**src/rtl/hello_seq.sv**
```systemverilog
`default_nettype none
// ============================================================================
// Module   : hello_seq
// Purpose  : Streams the contents of a sequential ROM to a ready/valid sink,
//            REPS times per start request, with GAP idle cycles between
//            passes. Each pass rewinds the ROM, then fetches one byte at a
//            time until the ROM reports empty.
// Ports    : clock      - system clock, rising edge
//            reset      - synchronous, active-high reset
//            start      - begin a sequence (sampled only while idle)
//            abort      - terminate the current sequence
//            rom_reset  - rewind strobe to the ROM (combinational)
//            rom_get    - fetch strobe to the ROM (combinational)
//            rom_data   - ROM registered output, valid the cycle after rom_get
//            rom_empty  - ROM exhausted flag
//            data       - byte presented to the sink (registered)
//            valid      - data holds a byte for the sink (registered)
//            ready      - sink accepts data when valid and ready are high
//            busy       - high whenever a sequence is in progress
//            done       - one-cycle pulse on normal completion (registered)
// Revision : 1.0 - initial release
// ============================================================================
module hello_seq #(
    parameter int W    = 8,
    parameter int REPS = 1,
    parameter int GAP  = 4
) (
    input  logic         clock,
    input  logic         reset,
    input  logic         start,
    input  logic         abort,
    output logic         rom_reset,
    output logic         rom_get,
    input  logic [W-1:0] rom_data,
    input  logic         rom_empty,
    output logic [W-1:0] data,
    output logic         valid,
    input  logic         ready,
    output logic         busy,
    output logic         done
);

    localparam logic [7:0] REPS_C = 8'(REPS);
    localparam logic [7:0] GAP_C  = 8'(GAP);

    typedef enum logic [2:0] {
        IDLE   = 3'd0,
        REWIND = 3'd1,
        FETCH  = 3'd2,
        LOAD   = 3'd3,
        SEND   = 3'd4,
        WAIT   = 3'd5
    } state_t;

    state_t     state;
    logic [7:0] pass_cnt;
    logic [7:0] gap_cnt;

    // A system reset must also rewind the ROM so both sides start aligned.
    assign rom_reset = reset | (state == REWIND);
    // FETCH is only ever entered with valid low, so this cannot overlap a
    // pending byte.
    assign rom_get   = (state == FETCH) & ~rom_empty;
    assign busy      = (state != IDLE);

    always_ff @(posedge clock) begin
        if (reset) begin
            state    <= IDLE;
            valid    <= 1'b0;
            done     <= 1'b0;
            data     <= '0;
            pass_cnt <= 8'd0;
            gap_cnt  <= 8'd0;
        end else begin
            done <= 1'b0;
            if (abort && (state != IDLE)) begin
                // Any handshake in this same cycle has already completed on
                // the wire; the byte counts as delivered and we just stop.
                state <= IDLE;
                valid <= 1'b0;
            end else begin
                case (state)
                    IDLE: begin
                        // abort outranks start even when idle
                        if (start && !abort) begin
                            state    <= REWIND;
                            pass_cnt <= REPS_C;
                        end
                    end
                    REWIND: begin
                        state <= FETCH;
                    end
                    FETCH: begin
                        if (!rom_empty) begin
                            state <= LOAD;
                        end else begin
                            // Saturating decrement: a zero count never wraps.
                            pass_cnt <= (pass_cnt != 8'd0) ? (pass_cnt - 8'd1) : 8'd0;
                            if (pass_cnt > 8'd1) begin
                                if (GAP_C != 8'd0) begin
                                    state   <= WAIT;
                                    gap_cnt <= GAP_C;
                                end else begin
                                    state <= REWIND;
                                end
                            end else begin
                                state <= IDLE;
                                done  <= 1'b1;
                            end
                        end
                    end
                    LOAD: begin
                        data  <= rom_data;
                        valid <= 1'b1;
                        state <= SEND;
                    end
                    SEND: begin
                        if (ready) begin
                            valid <= 1'b0;
                            state <= FETCH;
                        end
                    end
                    WAIT: begin
                        // gap_cnt holds the WAIT cycles still to spend,
                        // including the current one.
                        if (gap_cnt <= 8'd1) begin
                            state <= REWIND;
                        end else begin
                            gap_cnt <= gap_cnt - 8'd1;
                        end
                    end
                    default: begin
                        state <= IDLE;
                    end
                endcase
            end
        end
    end

endmodule
`default_nettype wire
```
**config.mk**
```make
export PLATFORM = asap7
export DESIGN_NAME = hello_seq
export DESIGN_NICKNAME = d
export VERILOG_FILES = /design/src/rtl/hello_seq.sv
export SDC_FILE = /design/constraint.sdc
export NUM_CORES = 1
export LEC_CHECK = 0
export BUFFER_PORTS_ARGS = -buffer_cell BUFx2_ASAP7_75t_R
export CAP_MARGIN = 20
export CORE_MARGIN = 1
export CORE_UTILIZATION = 60
export CORNER = BC
export DETAILED_ROUTE_END_ITERATION = 7
export PLACE_DENSITY = 0.83
export SYNTH_ARGS = -nofsm -noshare
export SYNTH_HDL_FRONTEND = slang
export SYNTH_SLANG_ARGS = --single-unit
```
**constraint.sdc**
```tcl
# times in ps, capacitances in fF
create_clock -name clock -period 410 [get_ports clock]
set_clock_uncertainty 15 [all_clocks]
set_input_delay 41 -clock clock [delete_from_list [all_inputs] [get_ports clock]]
set_output_delay 41 -clock clock [all_outputs]
set_load 2 [all_outputs]
```
==> flow_metrics.tcl, run 1 <==
set metrics [dict create \
    drive_above_1_share_pct 35.0 \
    start_util_pct 62.0 \
    placeableCoreArea_um2 39.2 \
    grt_pass1_wl_um 718 \
    via_count_of_the_first_global_routing_pass 1707 \
    fin_crit_sh_pct 64.7 \
    cp-end-kind "flip-flop" \
    cts_inserted_buffers 5 \
    required_ps 424 \
    ioPinCount 27 \
    remaining_drc_errors 0 \
    globalRoute.busiestLayer "M2" \
    power.combinational.fraction_pct 42.4 \
    finalWirelength_um 427 \
    rsz0062_at_grt "false" \
    synth-warning-count 1 \
    grtUsagem4_pct 2.36 \
    finalWorstPathRequiredPeriod_ps 265 \
    htree_levels 2 \
    final_hold_viol_count 0 \
    m3_grt_util_pct 15.7 \
    setup_slack_ps 145 \
    detail_route.vias_per_cell 6.87 \
    internal_power_mw 0.237 \
    row_count 23 \
    cts.reportedPaths.clkPinSlew_ps 23 \
    ctsRootBufferMaster "BUFx2" \
    postRouteAntennaNets 0 \
    dp_hpwl_um 320 \
    grt-ovfl-total 0 \
    postSynthRegisterBits 29 \
    post_synth_inst_count 195 \
    floorplan.die.width_um 8.37 \
    cts.sink_count 29 \
    clockBufferDepth 2 \
    power.clock.fraction_pct 19.5 \
    place.gp.congestion 0.506 \
    cts_tree "done" \
    worstPathArrival_ps 279 \
    finalNetCount 230 \
    via_count 1806 \
    insertedDiodeCount 0 \
    die_area_um2 70.0 \
    power_switching_mw 0.147 \
    synth_area_per_cell_um2 0.125 \
    clock_latency_ps 37 \
    worst_min_path_class "primary input to flip-flop" \
    m2_track_demand_over_resource_in_global_routing_pct 16.5 \
    placement.setup.worst_slack_ps 144 \
    finalSetupTns_ps 0 \
    category_of_cells_accounting_for_the_largest_share_of_critical_path_delay "flip-flops" \
    grt_usage_pct 7.96 \
    total_leakage_power_nw 17.3 \
    drt-wirelength-per-cell_um 1.62 \
    power.density_mw_per_mm2 14200 \
    crit_path_max_incr_delay_ps 73 \
    die_height_um 8.37 \
    maximum_number_of_pins_on_one_net_before_global_route_repair 27 \
    drv_slew 0 \
    syn_nets 209 \
    slowest_stage "DFFHQNx1" \
    cts_resized 0 \
    detailedRoute.firstPassIterationCount 3 \
    buffer_ports.inserted 26 \
    timing.critical_path.buf_inv 1 \
    tightest_slew_ps 116 \
    holdBufCountCts 0 \
    number_of_drc_markers_after_the_initial_detailed_route_iteration 52 \
    critical_path.cell_chain "INVx2 -> AND3x4 -> AO32x1 -> AND3x1 -> AO32x2" \
    ir_worst_vdd_mv 5.38 \
    critPathLaunchType "flip-flop" \
    count_of_endpoints_failing_setup_in_the_final_report 0 \
    status "complete, no violations" \
    areaGrowthSynthToFinish_pct 11.0 \
    post_syn_area_um2 24.3 \
    postCtsSetupRepairBufs 0 \
    critPathMaxFanout 12 \
    criticalPathCategory "flip-flop to flip-flop" \
    switching_share_pct 38.3 \
    achievable-frequency_mhz 3770 \
    max-slew-margin-rel_pct 63.6 \
    synth-seq-area-share_pct 34.8 \
    power.share.sequential_pct 38.1 \
    post_synth_num_cell_types 34 \
    max-cap-violations 0 \
]
==> placed cells by master, fill, tap and decap left out, types with 6 or more instances in the layout <==
cell and instances:
AND2x2 8, AND3x1 12, AND4x1 8, AO21x1 12
AO32x1 8, BUFx2 31, DFFHQNx1 29, INVx1 23
NAND2x1 21, NOR2x1 8, OA211x2 14, OA21x2 6
OR3x1 8
==> registers in the layout, summed over array words and instances (netlist names) <==
register	flops
done	1
valid	1
pass_cnt	8
data	8
state	3
gap_cnt	8
==> per-layer routing <==
layer	wire length, um	vias up
M1	-	725
M2	149	951
M3	217	98
M4	29	32
M5	31	0
M6	0	0
M7	0	-
==> cell families (layout without fill, tap and decap cells) <==
logic type / after synthesis / in the layout / synth area share [%]
compound gates: 51 / 51 / 23.9
flops: 29 / 29 / 34.8
buf+inv: 37 / 59 / 10.0
simple gates: 78 / 78 / 31.3
==> synth_stat cells <==
library cell / number / area (um^2)
INVx2: 2 / 0.117
AOI211x1: 2 / 0.350
AO32x1: 8 / 0.933
AND4x1: 8 / 0.816
AO221x1: 1 / 0.146
AND4x2: 1 / 0.117
AND2x2: 8 / 0.700
AO32x2: 1 / 0.131
BUFx6f: 2 / 0.292
NAND3x2: 1 / 0.292
AOI21x1: 2 / 0.233
AND3x1: 12 / 1.05
NOR2x1: 8 / 0.700
AND5x1: 1 / 0.117
AND3x2: 2 / 0.204
BUFx3: 4 / 0.350
OR3x1: 8 / 0.700
DFFHQNx1: 29 / 8.46
OR4x1: 1 / 0.102
BUFx5: 1 / 0.117
OAI22x1: 1 / 0.146
NAND2x1: 21 / 1.84
OA211x2: 14 / 1.63
OAI21x1: 3 / 0.350
AO211x2: 1 / 0.233
AO21x1: 12 / 1.05
OA21x2: 6 / 0.612
BUFx12f: 1 / 0.262
INVx1: 23 / 1.01
OR2x2: 2 / 0.175
NAND2x2: 3 / 0.437
BUFx2: 4 / 0.292
AND3x4: 1 / 0.204
NOR3x1: 1 / 0.160
==> final cells by class <==
type	count	area [um^2]
sequential	29	8.46
multi-input combinational	129	13.4
timing repair buffer	26	1.90
tap	46	1.34
clock inverter	2	0.146
clock buffer	6	0.598
fill	200	12.2
inverter	25	1.12
==> through the flow <==
step	hold WS, ps	power (mW)	instances	area [um^2]	util [%]
after floorplan	19.6	0.309	195	24.3	-
after global placement	21.1	0.309	255	26.2	66.9
after detailed placement	21.2	0.312	255	26.2	66.9
after CTS	5.45	0.384	263	27.0	68.8
after global routing	3.74	0.396	263	27.0	68.8
final	6.06	0.384	263	27.0	68.8
==> power groups by stage <==
stage	Sequential [mW]	Combinational (mW)	Clock [mW]
2_1_floorplan	0.132	0.177	0
3_3_place_gp	0.150	0.159	0
3_5_place_dp	0.151	0.161	0
4_1_cts	0.146	0.161	0.0763
5_1_grt	0.147	0.169	0.0796
6_report	0.146	0.163	0.0748
==> worst register-to-register path, delay by kind of cell, from the launching register on <==
family / cells / stage delay [ps]
buffers and inverters: 1 / 33
and+or+nand+nor: 2 / 65
DFF: 1 / 73
AOI/OAI and AO/OA: 2 / 72
==> path summary, 6_finish.rpt <==
path                                   from          to  slack, ps  depth (start not counted)
worst max-delay path               state[1]  gap_cnt[3]        145                          5
worst min register to register   gap_cnt[7]  gap_cnt[7]         22                          1
worst max register to register     state[1]  gap_cnt[3]        145                          5
worst min-delay path            rom_data[3]     data[3]          6                          2
Note: power is estimated with default switching activity, not from simulation.
==> inputs of run 2 (changes only) <==
Settings changed: CORE_UTILIZATION 60 to 57, PLACE_DENSITY 0.83 to 0.8.
Clock period 410 ps to 280 ps, I/O delays scaled along.
==> flow_metrics.tcl, run 2 (synthesized netlist as in run 1, its figures left out) <==
set metrics [dict create \
    cts.sink_count 29 \
    achievable-frequency_mhz 4320 \
    maximum_number_of_pins_on_one_net_before_global_route_repair 27 \
    ctsRootBufferMaster "BUFx2" \
    start_util_pct 60.4 \
    placement.setup.worst_slack_ps 54.0 \
    finalHoldWorstSlack_ps 1.66 \
    die_height_um 8.53 \
    biggestRegsByFlops "data x8, gap_cnt x8, pass_cnt x8" \
    row_count 23 \
    grt_pass1_wl_um 725 \
    required_ps 237 \
    remaining_drc_errors 0 \
    drive_above_1_share_pct 38.4 \
    total_leakage_power_nw 18.3 \
    drt-wirelength-per-cell_um 1.61 \
    status "complete, no violations" \
    cts.reportedPaths.clkPinSlew_ps 22 \
    finalNetCount 242 \
    floorplan.die.width_um 8.53 \
    detailedRoute.firstPassIterationCount 3 \
    worstPathArrival_ps 188 \
    post-route-cell-area_um2 28.1 \
    buffer_ports.inserted 26 \
    postRouteAntennaNets 0 \
    fin_crit_sh_pct 82.7 \
    criticalPathCategory "flip-flop to output pin" \
    worst_min_path_class "primary input to flip-flop" \
    rsz0062_at_grt "false" \
    max-slew-margin-rel_pct 65.8 \
    finalWirelength_um 444 \
    drv_slew 0 \
    place_area_um2 26.4 \
    placeableCoreArea_um2 40.2 \
    clockBufferDepth 2 \
    insertedDiodeCount 0 \
    areaGrowthSynthToFinish_pct 15.7 \
    critPathLaunchType "flip-flop" \
    ir_worst_vdd_mv 8.66 \
    final_hold_viol_count 0 \
    cts_tree "done" \
    tightest_slew_ps 110 \
    grt-ovfl-total 0 \
    setup_slack_ps 48.5 \
    finalSetupTns_ps 0 \
    critPathMaxFanout 12 \
    clock_latency_ps 38 \
    finalWorstPathRequiredPeriod_ps 231 \
    detail_route.vias_per_cell 6.85 \
    via_count 1883 \
    count_of_endpoints_failing_setup_in_the_final_report 0 \
    grt_usage_pct 8.01 \
    place.gp.congestion 0.523 \
    ioPinCount 27 \
    cts_resized 0 \
    max-cap-violations 0 \
    cp-end-kind "output pin" \
    most_common_cell_after_layout_fill_and_taps_aside "BUFx2" \
    cts_inserted_buffers 5 \
    final_util_pct 69.9 \
    number_of_drc_markers_after_the_initial_detailed_route_iteration 54 \
    dp_hpwl_um 321 \
    final_cell_mix "BUFx2, DFFHQNx1, INVx1" \
    htree_levels 2 \
    power.density_mw_per_mm2 21300 \
    via_count_of_the_first_global_routing_pass 1806 \
    layout.filler_cells 219 \
    die_area_um2 72.8 \
]
==> run 2: final timing paths <==
path / start / endpoint / slack, ps / cells past startpoint
worst max-delay path: state[2] / rom_get / 49 / 4
worst min-delay path: start / state[2] / 2 / 3
worst max register to register: state[2] / gap_cnt[3] / 52 / 6
worst min register to register: gap_cnt[7] / gap_cnt[7] / 22 / 1
==> run 2: cell type report <==
class / count / area [um^2] / area share (%)
Tap cell: 46 / 1.34 / 4.77
Multi-Input combinational cell: 129 / 13.4 / 47.7
Sequential cell: 29 / 8.46 / 30.1
Timing Repair Buffer: 38 / 2.80 / 9.95
Clock buffer: 7 / 0.919 / 3.26
Inverter: 25 / 1.12 / 3.99
Clock inverter: 1 / 0.0729 / 0.259
==> run 2: metal layers <==
layer,vias to the layer above,GRT usage (%),wire length [um]
M4,39,2.96,33
M2,975,15.5,151
M6,0,0,0
M5,0,4.22,33
M7,-,0,0
M1,749,-,-
M3,120,16.5,226
==> run 2: critical path, cell delays in order, from the launching register on <==
cell	delay (ps)
DFFHQNx1	76
INVx1	21
OR3x1	29
NOR2x1	9
BUFx2	16
==> run 2: metrics by stage <==
step	power (mW)	std cells
6_report	0.600	275
5_1_grt	0.615	275
4_1_cts	0.599	275
3_5_place_dp	0.458	257
3_3_place_gp	0.456	257
2_1_floorplan	0.452	195
==> run 2: report_power, final <==
group	internal (mW)	switching, mW	leakage, nW	total (mW)
clock network	0.0817	0.0610	0.810	0.143
registers	0.176	0.0349	4.78	0.211
logic	0.122	0.123	12.7	0.246
total	0.380	0.219	18.2	0.600
==> run 2: timing repair <==
action | CTS | global route
hold buffers | 10 | 0
setup buffers | 0 | 0
hold endpoints to repair | 12 | 0
endpoints found under the setup margin | 0 | 0
